<file path="config.mk">
export PLATFORM = asap7
export DESIGN_NAME = mem_port_arbiter_flat
export DESIGN_NICKNAME = d
export VERILOG_FILES = /design/src/rtl/mem_port_arbiter_pkg.sv /design/src/rtl/mem_port_arbiter_if.sv /design/src/rtl/mem_port_arbiter_pick.sv /design/src/rtl/mem_port_arbiter.sv /design/src/flat_wrapper.sv
export SDC_FILE = /design/constraint.sdc
export NUM_CORES = 1
export LEC_CHECK = 0
export BUFFER_PORTS_ARGS = -buffer_cell BUFx2_ASAP7_75t_R
export CAP_MARGIN = 20
export CORE_ASPECT_RATIO = 0.6
export CORE_MARGIN = 1.2
export CORE_UTILIZATION = 56
export CORNER = BC
export DETAILED_ROUTE_END_ITERATION = 6
export GPL_ROUTABILITY_DRIVEN = 0
export GPL_TIMING_DRIVEN = 1
export PLACE_DENSITY = 0.87
export SLEW_MARGIN = 10
export SYNTH_ARGS = -nofsm -noshare
export SYNTH_HDL_FRONTEND = slang
export SYNTH_SLANG_ARGS = --single-unit
</file>
<file path="constraint.sdc">
# times in ps, capacitances in fF
create_clock -name clk -period 780 [get_ports clk]
set_input_delay 39 -clock clk [delete_from_list [all_inputs] [get_ports clk]]
set_output_delay 39 -clock clk [all_outputs]
set_load 10 [all_outputs]
</file>
<file path="src/rtl/mem_port_arbiter_pkg.sv">
// Shared types and default sizing for the unified-memory port arbiter.
package mem_arb_pkg;

    localparam int AW_DEF          = 32;
    localparam int DW_DEF          = 32;
    localparam int MAX_DSTREAK_DEF = 4;
    localparam int TIMEOUT_DEF     = 255;

    typedef enum logic [1:0] {
        IDLE = 2'd0,
        BUSY = 2'd1,
        RESP = 2'd2
    } arb_state_e;

    typedef enum logic {
        OWN_I = 1'b0,
        OWN_D = 1'b1
    } arb_own_e;

    // Width of a counter that must hold 0..maxv inclusive.
    function automatic int cnt_w(input int maxv);
        return (maxv < 2) ? 1 : $clog2(maxv + 1);
    endfunction

endpackage

</file>
<file path="src/rtl/mem_port_arbiter_if.sv">
// Fetch, data and memory-side signals of the arbiter bundled as one interface.
interface mem_port_arbiter_if #(
    parameter int AW = mem_arb_pkg::AW_DEF,
    parameter int DW = mem_arb_pkg::DW_DEF
);
    logic              i_req;
    logic [AW-1:0]     i_addr;
    logic [DW-1:0]     i_rdata;
    logic              i_ack;

    logic              d_req;
    logic [AW-1:0]     d_addr;
    logic [DW/8-1:0]   d_we;
    logic [DW-1:0]     d_wdata;
    logic [DW-1:0]     d_rdata;
    logic              d_ack;

    logic              m_req;
    logic [AW-1:0]     m_addr;
    logic [DW/8-1:0]   m_we;
    logic [DW-1:0]     m_wdata;
    logic              m_ready;
    logic [DW-1:0]     m_rdata;

    logic              bus_err;

    // Arbiter side.
    modport slave (
        input  i_req, i_addr, d_req, d_addr, d_we, d_wdata, m_ready, m_rdata,
        output i_rdata, i_ack, d_rdata, d_ack, m_req, m_addr, m_we, m_wdata, bus_err
    );

    // CPU + memory side.
    modport master (
        output i_req, i_addr, d_req, d_addr, d_we, d_wdata, m_ready, m_rdata,
        input  i_rdata, i_ack, d_rdata, d_ack, m_req, m_addr, m_we, m_wdata, bus_err
    );

endinterface

</file>
<file path="src/rtl/mem_port_arbiter_pick.sv">
// Combinational grant decision: data first, but fetch wins once data has
// taken MAX_DSTREAK consecutive grants while fetch was waiting.
module arb_pick
    import mem_arb_pkg::*;
#(
    parameter int MAX_DSTREAK = MAX_DSTREAK_DEF,
    parameter int SW          = cnt_w(MAX_DSTREAK)
) (
    input  logic          i_ireq,
    input  logic          i_dreq,
    input  logic [SW-1:0] i_streak,
    output logic          o_gnt,
    output arb_own_e      o_own,
    output logic [SW-1:0] o_streak_nxt
);

    localparam logic [SW-1:0] SMAX = SW'(MAX_DSTREAK);

    always_comb begin
        o_gnt        = 1'b0;
        o_own        = OWN_I;
        o_streak_nxt = i_streak;
        if (i_dreq && ((i_streak < SMAX) || !i_ireq)) begin
            o_gnt = 1'b1;
            o_own = OWN_D;
            if (!i_ireq)
                o_streak_nxt = '0;
            else if (i_streak >= SMAX)
                o_streak_nxt = SMAX;
            else
                o_streak_nxt = i_streak + SW'(1);
        end else if (i_ireq) begin
            o_gnt        = 1'b1;
            o_own        = OWN_I;
            o_streak_nxt = '0;
        end
    end

endmodule

</file>
<file path="src/rtl/mem_port_arbiter.sv">
// Serialises fetch and data requests onto one single-port memory with a
// one-cycle ack per access and a watchdog that aborts stuck transactions.
module mem_port_arbiter
    import mem_arb_pkg::*;
#(
    parameter int AW          = AW_DEF,
    parameter int DW          = DW_DEF,
    parameter int MAX_DSTREAK = MAX_DSTREAK_DEF,
    parameter int TIMEOUT     = TIMEOUT_DEF
) (
    input logic              clk,
    input logic              reset,
    mem_port_arbiter_if.slave bus
);

    localparam int BW = DW / 8;
    localparam int SW = cnt_w(MAX_DSTREAK);
    localparam int TW = cnt_w(TIMEOUT);

    localparam logic [AW-1:0] AMASK = ~AW'(BW - 1);
    localparam logic [TW-1:0] TLAST = TW'(TIMEOUT - 1);

    arb_state_e      r_state;
    arb_own_e        r_own;
    logic [SW-1:0]   r_streak;
    logic [TW-1:0]   r_timer;

    logic            r_m_req;
    logic [AW-1:0]   r_m_addr;
    logic [BW-1:0]   r_m_we;
    logic [DW-1:0]   r_m_wdata;
    logic [DW-1:0]   r_i_rdata;
    logic [DW-1:0]   r_d_rdata;
    logic            r_i_ack;
    logic            r_d_ack;
    logic            r_bus_err;

    logic            w_gnt;
    arb_own_e        w_own;
    logic [SW-1:0]   w_streak_nxt;
    logic            w_done;

    arb_pick #(
        .MAX_DSTREAK (MAX_DSTREAK),
        .SW          (SW)
    ) u_pick (
        .i_ireq       (bus.i_req),
        .i_dreq       (bus.d_req),
        .i_streak     (r_streak),
        .o_gnt        (w_gnt),
        .o_own        (w_own),
        .o_streak_nxt (w_streak_nxt)
    );

    // A BUSY cycle ends on completion or on the last tolerated wait cycle.
    assign w_done = bus.m_ready || (r_timer == TLAST);

    always_ff @(posedge clk or posedge reset) begin
        if (reset) begin
            r_state   <= IDLE;
            r_own     <= OWN_I;
            r_streak  <= '0;
            r_timer   <= '0;
            r_m_req   <= 1'b0;
            r_m_addr  <= '0;
            r_m_we    <= '0;
            r_m_wdata <= '0;
            r_i_rdata <= '0;
            r_d_rdata <= '0;
            r_i_ack   <= 1'b0;
            r_d_ack   <= 1'b0;
            r_bus_err <= 1'b0;
        end else begin
            case (r_state)
                IDLE: begin
                    if (w_gnt) begin
                        r_state  <= BUSY;
                        r_own    <= w_own;
                        r_streak <= w_streak_nxt;
                        r_m_req  <= 1'b1;
                        if (w_own == OWN_D) begin
                            r_m_addr  <= bus.d_addr & AMASK;
                            r_m_we    <= bus.d_we;
                            r_m_wdata <= bus.d_wdata;
                        end else begin
                            r_m_addr  <= bus.i_addr & AMASK;
                            r_m_we    <= '0;
                            r_m_wdata <= '0;
                        end
                    end
                end
                BUSY: begin
                    if (w_done) begin
                        r_state   <= RESP;
                        r_m_req   <= 1'b0;
                        r_timer   <= '0;
                        r_bus_err <= !bus.m_ready;
                        // An aborted access returns zero data to its owner.
                        if (r_own == OWN_D) begin
                            r_d_ack   <= 1'b1;
                            r_d_rdata <= bus.m_ready ? bus.m_rdata : '0;
                        end else begin
                            r_i_ack   <= 1'b1;
                            r_i_rdata <= bus.m_ready ? bus.m_rdata : '0;
                        end
                    end else begin
                        r_timer <= r_timer + TW'(1);
                    end
                end
                RESP: begin
                    // Requesters update their lines on this edge, so they are not sampled here.
                    r_state   <= IDLE;
                    r_i_ack   <= 1'b0;
                    r_d_ack   <= 1'b0;
                    r_bus_err <= 1'b0;
                end
                default: r_state <= IDLE;
            endcase
        end
    end

    assign bus.m_req   = r_m_req;
    assign bus.m_addr  = r_m_addr;
    assign bus.m_we    = r_m_we;
    assign bus.m_wdata = r_m_wdata;
    assign bus.i_rdata = r_i_rdata;
    assign bus.i_ack   = r_i_ack;
    assign bus.d_rdata = r_d_rdata;
    assign bus.d_ack   = r_d_ack;
    assign bus.bus_err = r_bus_err;

endmodule

</file>
<file path="src/flat_wrapper.sv">
// flat-port wrapper written by rule: the top's interface ports become plain ports
module mem_port_arbiter_flat import mem_arb_pkg::*;
#(
    parameter int AW          = AW_DEF,
    parameter int DW          = DW_DEF,
    parameter int MAX_DSTREAK = MAX_DSTREAK_DEF,
    parameter int TIMEOUT     = TIMEOUT_DEF
)
  (clk, reset, bus_i_req, bus_i_addr, bus_d_req, bus_d_addr, bus_d_we, bus_d_wdata, bus_m_ready, bus_m_rdata, bus_i_rdata, bus_i_ack, bus_d_rdata, bus_d_ack, bus_m_req, bus_m_addr, bus_m_we, bus_m_wdata, bus_bus_err);
  mem_port_arbiter_if #(.AW(AW), .DW(DW)) bus_i ();
  input logic clk;
  input logic reset;
  input wire logic [$bits(bus_i.i_req)-1:0] bus_i_req;
  input wire logic [$bits(bus_i.i_addr)-1:0] bus_i_addr;
  input wire logic [$bits(bus_i.d_req)-1:0] bus_d_req;
  input wire logic [$bits(bus_i.d_addr)-1:0] bus_d_addr;
  input wire logic [$bits(bus_i.d_we)-1:0] bus_d_we;
  input wire logic [$bits(bus_i.d_wdata)-1:0] bus_d_wdata;
  input wire logic [$bits(bus_i.m_ready)-1:0] bus_m_ready;
  input wire logic [$bits(bus_i.m_rdata)-1:0] bus_m_rdata;
  output wire logic [$bits(bus_i.i_rdata)-1:0] bus_i_rdata;
  output wire logic [$bits(bus_i.i_ack)-1:0] bus_i_ack;
  output wire logic [$bits(bus_i.d_rdata)-1:0] bus_d_rdata;
  output wire logic [$bits(bus_i.d_ack)-1:0] bus_d_ack;
  output wire logic [$bits(bus_i.m_req)-1:0] bus_m_req;
  output wire logic [$bits(bus_i.m_addr)-1:0] bus_m_addr;
  output wire logic [$bits(bus_i.m_we)-1:0] bus_m_we;
  output wire logic [$bits(bus_i.m_wdata)-1:0] bus_m_wdata;
  output wire logic [$bits(bus_i.bus_err)-1:0] bus_bus_err;
  assign bus_i.i_req = bus_i_req;
  assign bus_i.i_addr = bus_i_addr;
  assign bus_i.d_req = bus_d_req;
  assign bus_i.d_addr = bus_d_addr;
  assign bus_i.d_we = bus_d_we;
  assign bus_i.d_wdata = bus_d_wdata;
  assign bus_i.m_ready = bus_m_ready;
  assign bus_i.m_rdata = bus_m_rdata;
  assign bus_i_rdata = bus_i.i_rdata;
  assign bus_i_ack = bus_i.i_ack;
  assign bus_d_rdata = bus_i.d_rdata;
  assign bus_d_ack = bus_i.d_ack;
  assign bus_m_req = bus_i.m_req;
  assign bus_m_addr = bus_i.m_addr;
  assign bus_m_we = bus_i.m_we;
  assign bus_m_wdata = bus_i.m_wdata;
  assign bus_bus_err = bus_i.bus_err;
  mem_port_arbiter #(.AW(AW), .DW(DW), .MAX_DSTREAK(MAX_DSTREAK), .TIMEOUT(TIMEOUT)) u_core (.clk(clk), .reset(reset), .bus(bus_i));
endmodule
</file>
==> results.ini, run 1 <==
[outcome]
status = completed

[critical_path]
crit_type = reg2reg
critPathArrivalTime_ps = 408
crit_path_end_kind = flop
crit_path_start_kind = flop
crit_path_max_fanout = 37
worst_ep_required_time_ps = 836

[floorplan]
io_pins = 273
dieArea_um2 = 259
die_h_um = 13.0
coreArea_um2 = 180
fp-row-count = 38
die_width_um = 20.0
initial_core_util_pct = 57.8

[route]
viasPerCell = 6.57
wl_per_cell_um = 2.11
ant_nets = 0
vias = 8356
drtPass1Iterations = 5
wl_um = 2680
wl_m3_um = 1250
drt_iter0_markers = 223
drc = 0
wl_m2_um = 881
wl_m4_um = 404

[pwr]
p_per_area_nw_per_um2 = 13500
internal-power_mw = 0.943
seqPwrFrac_pct = 30.0
power_frac_clock_pct = 14.1
swShare_pct = 50.4
p_switching_mw = 0.958
leakage_nw = 64.4
ir_worst_vdd_uv = 4190
power_frac_comb_pct = 55.9

[yosys]
synthFlopType = DFFASRHQNx1
synthArstFlopShare_pct = 100
synth_commonest_cells = DFFASRHQNx1 (148), INVx1 (145), OAI21x1 (70)
synth_most_common_cell = DFFASRHQNx1
yosysWarningCount = 1
yosysTopAreaCell = DFFASRHQNx1
netlist_top_cells_area = DFFASRHQNx1 (54%), OAI21x1 (7.8%), INVx1 (6.1%)
synth_cell_type_count = 35
syn_area_per_cell_um2 = 0.152
ys_seq_elements = 148
yosysTopAreaCellShare_pct = 53.9
netlist_instances = 687
synth-seq-area-share_pct = 53.9
syn-cell-area_um2 = 104

[final_layout]
final_cells = 1272
fillers = 850
area_growth_pct = 35.4
seq_area_um2 = 56.1
fin_util_pct = 78.3
diodes = 0
nets = 1320
drive_above_1_share_pct = 46.2
multi_input_area_um2 = 36.3

[sta]
relSlewSlack_pct = 42.3
finClkSkew_ps = 4.12
rsz0062_at_grt = false
slew_viol_final = 0
whs_ps = 2.40
fin_crit_ps = 352
setup_tns_ps = 0
hold_viol_final = 0
setup_viol = 0
fmax_ghz = 2.84
timing.final.crit_share_pct = 45.2
setup_ws_ps = 428
worstMarginPinSlew_ps = 185

[clocking]
clk_pin_slew_worst_paths_ps = 15
cts_buffers = 17
cts_tree = built
clk_path_buf_depth = 2
clk_latency_ps = 62
htreeDepth = 4
root_buffer = BUFx4
cts_sinks = 148

[placed_design]
port_buffers = 266
place_hpwl_um = 1800
placed_cells = 1133
place_ws_ps = 434

[global_route]
grt-ovfl-total = 0
grt_max_degree = 73
grt_pass1_wl_um = 4030
grt_pass1_vias = 7691
track_usage_pct = 12.1

[flow_run]
drv_cap = 0

[hold_path]
hp-class = in2reg

-- worst max-delay path, cell delays in order, from the launching register on --
cell	delay [ps]
DFFASRHQNx1	103
OAI21x1	110
NOR2x2	78
AO22x2	43
-- what timing repair did --
item / CTS / global route
hold endpoints to repair: 123 / 15
setup buffers: 0 / 0
hold buffers: 92 / 15
gates resized for setup: 0 / 0
-- stage by stage --
step / power [mW] / cell area (µm²)
floorplan: 1.42 / 111
global placement: 1.60 / 127
detailed placement: 1.62 / 128
CTS: 1.89 / 140
global route: 1.95 / 141
finish: 1.90 / 141
-- routing by layer --
metal	GRT usage, %	share of wire [%]	vias to the layer above
M1	-	-	3033
M2	27.0	33	4387
M3	22.9	47	755
M7	0	0	-
M6	0	0	0
M4	6.38	15	181
M5	3.70	5.6	0
-- final timing paths --
kind | startpoint | cells past startpoint | slack (ps) | end
worst max-delay path | u_core.r_streak[2] | 3 | 428 | u_core.bus.m_wdata[6]
worst min-delay path | bus_i_addr[20] | 3 | 2 | u_core.bus.m_addr[20]
worst max register to register | u_core.r_streak[2] | 3 | 428 | u_core.bus.m_wdata[6]
worst min register to register | u_core.bus.i_rdata[1] | 1 | 38 | u_core.bus.i_rdata[1]
max in group asynchronous | reset | 5 | 656 | u_core.bus.d_rdata[29]
min in group asynchronous | reset | 4 | 10 | u_core.bus.i_rdata[11]
-- sequential cells by signal, summed over array words and instances (netlist names) --
| signal | flops |
|---|---|
| u_core.bus.i_ack | 1 |
| u_core.bus.i_rdata | 32 |
| u_core.r_own | 1 |
| u_core.r_timer | 8 |
| u_core.bus.bus_err | 1 |
| u_core.bus.d_ack | 1 |
| u_core.bus.m_req | 1 |
| u_core.r_streak | 3 |
| u_core.bus.m_addr | 30 |
| u_core.bus.m_we | 4 |
| u_core.r_state | 2 |
| u_core.bus.d_rdata | 32 |
| u_core.bus.m_wdata | 32 |
-- power by group through the flow --
stage | Clock (mW) | Combinational, mW | Sequential (mW)
final | 0.268 | 1.06 | 0.571
after global routing | 0.278 | 1.09 | 0.577
after CTS | 0.266 | 1.05 | 0.568
after detailed placement | 0 | 1.04 | 0.574
after global placement | 0 | 1.03 | 0.571
after floorplan | 0 | 0.856 | 0.566
-- layout make-up --
type	instances	area share (%)
well taps	76	1.57
multi-input cells	342	25.7
inverters	146	4.56
clock inverters	14	1.45
clock buffers	18	2.44
tie cells	150	4.66
repair buffers	378	19.8
flip-flops and latches	148	39.8
-- logic make-up (layout without fill, tap and decap cells) --
kind of cell,after synthesis,count (layout),share of synthesized area (%)
AND/OR/NAND/NOR,130,130,11.4
other,2,150,0.0840
buffers and inverters,195,556,11.2
AO/OA/AOI/OAI,210,210,23.1
flip-flops,148,148,53.9
XOR/XNOR,2,2,0.308
-- cell usage in the layout (no fill, tap or decap), types with 2 or more instances in the layout --
master,Yosys,routed
OR5x1,2,2
INVx4,0,3
AND3x1,5,5
TIEHIx1,1,148
AND4x1,3,3
BUFx3,2,4
CKINVDCx5p33,0,2
AO22x2,29,29
OAI22x1,2,2
INVx5,0,7
NOR2x2,2,2
AO21x1,33,33
INVx1,145,144
OR3x1,4,4
OAI21x1,70,70
AND2x2,5,5
BUFx10,0,16
XOR2x2,2,2
NOR2x1,4,4
DFFASRHQNx1,148,148
NAND2x1,68,68
TIELOx1,1,2
AO22x1,7,7
BUFx2,34,374
OA21x2,31,31
OA211x2,35,35
INVx3,0,2
OR2x2,31,31
Power figures use the tool's default switching activity.
==> inputs of run 2 (changes only) <==
Settings changed: CORE_UTILIZATION 56 to 47, PLACE_DENSITY 0.87 to 0.78.
Clock period 780 ps to 295 ps, I/O delays scaled along.
==> results.ini, run 2 (synthesis gave the netlist of run 1 again) <==
[outcome]
status = completed  ; unchanged

[sta]
relSlewSlack_pct = 47.7  ; was 42.3%
setup_viol = 0  ; unchanged
timing.final.crit_share_pct = 75.4  ; was 45.2%
fin_crit_ps = 222  ; was 352 ps
fmax_ghz = 4.50  ; was 2.84 GHz
rsz0062_at_grt = false  ; unchanged
finClkSkew_ps = 3.57  ; was 4.12 ps
hold_viol_final = 0  ; unchanged
setup_tns_ps = 0  ; unchanged
whs_ps = 1.54  ; was 2.40 ps
setup_ws_ps = 72.7  ; was 428 ps
worstMarginPinSlew_ps = 167  ; was 185 ps
slew_viol_final = 0  ; unchanged

[final_layout]
diodes = 0  ; unchanged
fin_util_pct = 74.4  ; was 78.3%
drive_above_1_share_pct = 56.5  ; was 46.2%
final_cell_mix = BUFx2 (649), DFFASRHQNx1 (148), TIEHIx1 (148)  ; was BUFx2 (374), DFFASRHQNx1 (148), TIEHIx1 (148)
area_growth_pct = 55.4  ; was 35.4%
layout_commonest_cell = BUFx2  ; unchanged
nets = 1603  ; was 1320

[critical_path]
crit_family = buffers and inverters  ; was compound AO/OA/AOI/OAI gates
path_cells = INVx2 -> AND4x1 -> BUFx3 -> NAND2x1 -> BUFx2 -> OAI21x1 -> BUFx2  ; was OAI21x1 -> NOR2x2 -> AO22x2
rr_startpoint = u_core.r_state[0]  ; was u_core.r_streak[2]
startpoint = u_core.r_state[0]  ; was u_core.r_streak[2]
critPathArrivalTime_ps = 272  ; was 408 ps
crit_path_start_kind = flop  ; unchanged
crit_path_end_kind = flop  ; unchanged
critPathSlowestCell = DFFASRHQNx1  ; was OAI21x1
worst_ep_required_time_ps = 345  ; was 836 ps
path_common_cell = BUFx2
crit_path_max_fanout = 32  ; was 37
cpPeakStageDelay_ps = 55  ; was 110 ps
critPathBufInv = 4  ; was 0
crit_type = reg2reg  ; unchanged

[route]
wl_um = 3220  ; was 2680 µm
drtPass1Iterations = 6  ; was 5
drt_iter0_markers = 266  ; was 223
drc = 0  ; unchanged
viasPerCell = 6.45  ; was 6.57
wl_m3_um = 1520  ; was 1250 µm
wl_per_cell_um = 2.06  ; was 2.11 µm
wl_m4_um = 525  ; was 404 µm
ant_nets = 0  ; unchanged
wl_m2_um = 1000  ; was 881 µm
vias = 10100  ; was 8356

[global_route]
grt_pass1_wl_um = 4350  ; was 4030 µm
grt-ovfl-total = 0  ; unchanged
grt_max_degree = 72  ; was 73
grt_pass1_vias = 8434  ; was 7691
track_usage_pct = 11.3  ; was 12.1%

[clocking]
cts_buffers = 17  ; unchanged
htreeDepth = 4  ; unchanged
cts_tree = built  ; unchanged
clk_latency_ps = 63  ; was 62 ps
cts_hold_buf = 238  ; was 92
root_buffer = BUFx4  ; unchanged
clk_path_buf_depth = 2  ; unchanged
postCtsSetupBuffers = 0  ; unchanged
cts_sinks = 148  ; unchanged
ctsResizeCount = 0  ; unchanged
clk_pin_slew_worst_paths_ps = 14  ; was 15 ps

[flow_run]
drv_cap = 0  ; unchanged

[placed_design]
port_buffers = 266  ; unchanged
place_ws_ps = 96.8  ; was 434 ps
place_hpwl_um = 1820  ; was 1800 µm

[floorplan]
die_width_um = 21.6  ; was 20.0 µm
dieArea_um2 = 301  ; was 259 µm²
io_pins = 273  ; unchanged
die_h_um = 13.9  ; was 13.0 µm
initial_core_util_pct = 47.9  ; was 57.8%
fp-row-count = 42  ; was 38
coreArea_um2 = 217  ; was 180 µm²

[pwr]
p_per_area_nw_per_um2 = 32900  ; was 13500 nW/µm²
total_power_mw = 5.33  ; was 1.90 mW
ir_worst_vdd_uv = 14000  ; was 4190 µV
leakage_nw = 79.1  ; was 64.4 nW

[hold_path]
hp-class = in2reg  ; unchanged
hold_path_startpoint = bus_m_rdata[25]  ; was bus_i_addr[20]

## run 2: where the power goes
part           switching (mW)  internal, mW  total [mW]
Sequential              0.236          1.28        1.51
Combinational            2.04          1.04        3.08
Clock                   0.340         0.401       0.741
Total                    2.61          2.72        5.33
## run 2: final cells by class
cell class                      count  area [µm²]
Fill cell                         942        55.6
Sequential cell                   148        56.1
Tie cell                          150        6.56
Multi-Input combinational cell    342        36.3
Inverter                          146        6.43
Clock inverter                     12        1.34
Clock buffer                       20        3.95
Timing Repair Buffer              661        48.7
Tap cell                           84        2.45
## run 2: metrics by stage
stage          instance area [µm²]  cells
3_3_place_gp                   129   1148
2_1_floorplan                  111    835
3_5_place_dp                   129   1148
6_report                       162   1563
5_1_grt                        162   1563
4_1_cts                        151   1418
## run 2: worst paths after layout
check / end / slack, ps / depth (start not counted)
max: u_core.bus.i_rdata[21] / 73 / 7
min: u_core.bus.d_rdata[25] / 2 / 6
max reg2reg: u_core.bus.i_rdata[21] / 73 / 7
min reg2reg: u_core.bus.d_rdata[0] / 38 / 1
max in group asynchronous: u_core.bus.m_wdata[30] / 174 / 7
min in group asynchronous: u_core.bus.d_rdata[13] / 11 / 6
## run 2: metal layers
metal  up-vias  global-route usage (%)  part of all wire (%)
M2        5273                    26.1                    31
M5           0                    4.15                   5.3
M1        3599                       -                     -
M7           -                       0                     0
M3        1020                    20.4                    47
M6           0                       0                     0
M4         193                    5.46                    16
## run 2: worst reg2reg max path, stage by stage, from the launching register on
cell and delay (ps):
DFFASRHQNx1 55, INVx2 18, AND4x1 24, BUFx3 41
NAND2x1 32, BUFx2 18, OAI21x1 6, BUFx2 17
==> inputs of run 3 (changes only) <==
Settings changed: CORE_UTILIZATION 47 to 52, PLACE_DENSITY 0.78 to 0.82.
Clock period 295 ps to 230 ps, I/O delays scaled along.
==> results.ini, run 3 (synthesis gave the netlist of run 1 again) <==
[final_layout]
area_growth_pct = 58.6  ; was 55.4%
drive_above_1_share_pct = 57.5  ; was 56.5%
nets = 1639  ; was 1603
fillers = 711  ; was 942
layout_commonest_cell = BUFx2  ; unchanged
final_cell_mix = BUFx2 (674), DFFASRHQNx1 (148), TIEHIx1 (148)  ; was BUFx2 (649), DFFASRHQNx1 (148), TIEHIx1 (148)
diodes = 0  ; unchanged
fin_util_pct = 84.0  ; was 74.4%

[global_route]
track_usage_pct = 13.1  ; was 11.3%
grt-ovfl-total = 0  ; unchanged
grt_pass1_wl_um = 4660  ; was 4350 µm
grt_pass1_vias = 8784  ; was 8434
grt_max_degree = 51  ; was 72

[critical_path]
crit_path_end_kind = flop  ; unchanged
critPathArrivalTime_ps = 275  ; was 272 ps
crit_path_max_fanout = 9  ; was 32
path_cells = INVx2 -> AND4x1 -> BUFx6f -> NAND2x1 -> BUFx2 -> OAI21x1 -> BUFx2  ; was INVx2 -> AND4x1 -> BUFx3 -> NAND2x1 -> BUFx2 -> OAI21x1 -> BUFx2
critPathSlowestCell = AND4x1  ; was DFFASRHQNx1
path_common_cell = BUFx2  ; unchanged
worst_ep_required_time_ps = 279  ; was 345 ps
crit_type = reg2reg  ; unchanged
critPathBufInv = 4  ; unchanged
cpPeakStageDelay_ps = 60  ; was 55 ps
crit_family = buffers and inverters  ; unchanged
crit_path_start_kind = flop  ; unchanged

[sta]
slew_viol_final = 0  ; unchanged
finClkSkew_ps = 3.99  ; was 3.57 ps
fin_crit_ps = 226  ; was 222 ps
relSlewSlack_pct = 64.8  ; was 47.7%
setup_viol = 0  ; unchanged
worstMarginPinSlew_ps = 113  ; was 167 ps
fmax_ghz = 4.42  ; was 4.50 GHz
timing.final.crit_share_pct = 98.4  ; was 75.4%
hold_viol_final = 0  ; unchanged

[floorplan]
io_pins = 273  ; unchanged
dieArea_um2 = 276  ; was 301 µm²
initial_core_util_pct = 53.0  ; was 47.9%
coreArea_um2 = 197  ; was 217 µm²
fp-row-count = 40  ; was 42
die_h_um = 13.4  ; was 13.9 µm
die_width_um = 20.7  ; was 21.6 µm

[hold_path]
hp-class = in2reg  ; unchanged

[route]
vias = 10500  ; was 10100
wl_um = 3580  ; was 3220 µm
drtPass1Iterations = 6  ; unchanged
drc = 0  ; unchanged
ant_nets = 0  ; unchanged
wl_per_cell_um = 2.25  ; was 2.06 µm
drt_iter0_markers = 235  ; was 266
viasPerCell = 6.60  ; was 6.45

[clocking]
cts_hold_buf = 241  ; was 238
cts_sinks = 148  ; unchanged
clk_latency_ps = 62  ; was 63 ps
ctsResizeCount = 0  ; unchanged
clk_path_buf_depth = 2  ; unchanged
cts_buffers = 17  ; unchanged
postCtsSetupBuffers = 0  ; unchanged
htreeDepth = 4  ; unchanged
clk_pin_slew_worst_paths_ps = 12  ; was 14 ps
root_buffer = BUFx4  ; unchanged
cts_tree = built  ; unchanged

[pwr]
p_per_area_nw_per_um2 = 42400  ; was 32900 nW/µm²
total_power_mw = 6.99  ; was 5.33 mW
ir_worst_vdd_uv = 14900  ; was 14000 µV
leakage_nw = 81.7  ; was 79.1 nW

[placed_design]
place_hpwl_um = 1820  ; about the same
port_buffers = 266  ; unchanged

[outcome]
status = completed  ; unchanged

[flow_run]
drv_cap = 0  ; unchanged

-- run 3: worst paths after layout --
path | start | end | slack [ps] | depth (start not counted)
worst max-delay path | u_core.r_state[0] | u_core.bus.i_rdata[12] | 4 | 7
worst min-delay path | bus_d_addr[21] | u_core.bus.m_addr[21] | 2 | 4
worst max register to register | u_core.r_state[0] | u_core.bus.i_rdata[12] | 4 | 7
worst min register to register | u_core.bus.i_rdata[3] | u_core.bus.i_rdata[3] | 38 | 1
max in group asynchronous | reset | u_core.bus.m_we[2] | 148 | 7
min in group asynchronous | reset | u_core.bus.m_addr[21] | 8 | 6
-- run 3: cell type report --
class | count | area [µm²] | area share (%)
timing repair buffer | 697 | 51.8 | 31.4
clock inverter | 11 | 1.49 | 0.901
tie | 150 | 6.56 | 3.97
clock buffer | 20 | 4.07 | 2.46
tap | 80 | 2.33 | 1.41
sequential | 148 | 56.1 | 34.0
multi-input combinational | 342 | 36.3 | 22.0
inverter | 146 | 6.43 | 3.89
-- run 3: tightest hold or removal path: cells and delay by family --
family	cells	cell delay (ps)
compound gates	3	52
buf+inv	1	10
-- run 3: per-layer routing --
layer  vias to the layer above  wire [µm]  track usage, %
M7                           -          0               0
M6                           0          0               0
M5                           2        223            4.25
M4                         223        604            6.66
M3                        1200       1740            26.3
M2                        5432       1010            27.6
M1                        3670          -               -
-- run 3: report_power, final --
group          switching (mW)  leakage, nW  internal, mW
sequential              0.317         16.9          1.64
clock                   0.428         4.72         0.531
combinational            2.68         60.1          1.40
-- run 3: per-stage QoR --
| step | setup WS, ps | hold WS, ps | TNS (ps) | cell area, µm² | instances |
|---|---|---|---|---|---|
| 2_1_floorplan | 51.8 | 13.3 | 0 | 111 | 835 |
| 3_3_place_gp | 35.4 | 24.9 | 0 | 130 | 1155 |
| 5_1_grt | -0.553 | 0.359 | -0.553 | 165 | 1594 |
| 4_1_cts | 11.8 | -35.1 | 0 | 153 | 1427 |
| 6_report | 3.64 | 1.75 | 0 | 165 | 1594 |
| 3_5_place_dp | 31.5 | 25.1 | 0 | 130 | 1155 |
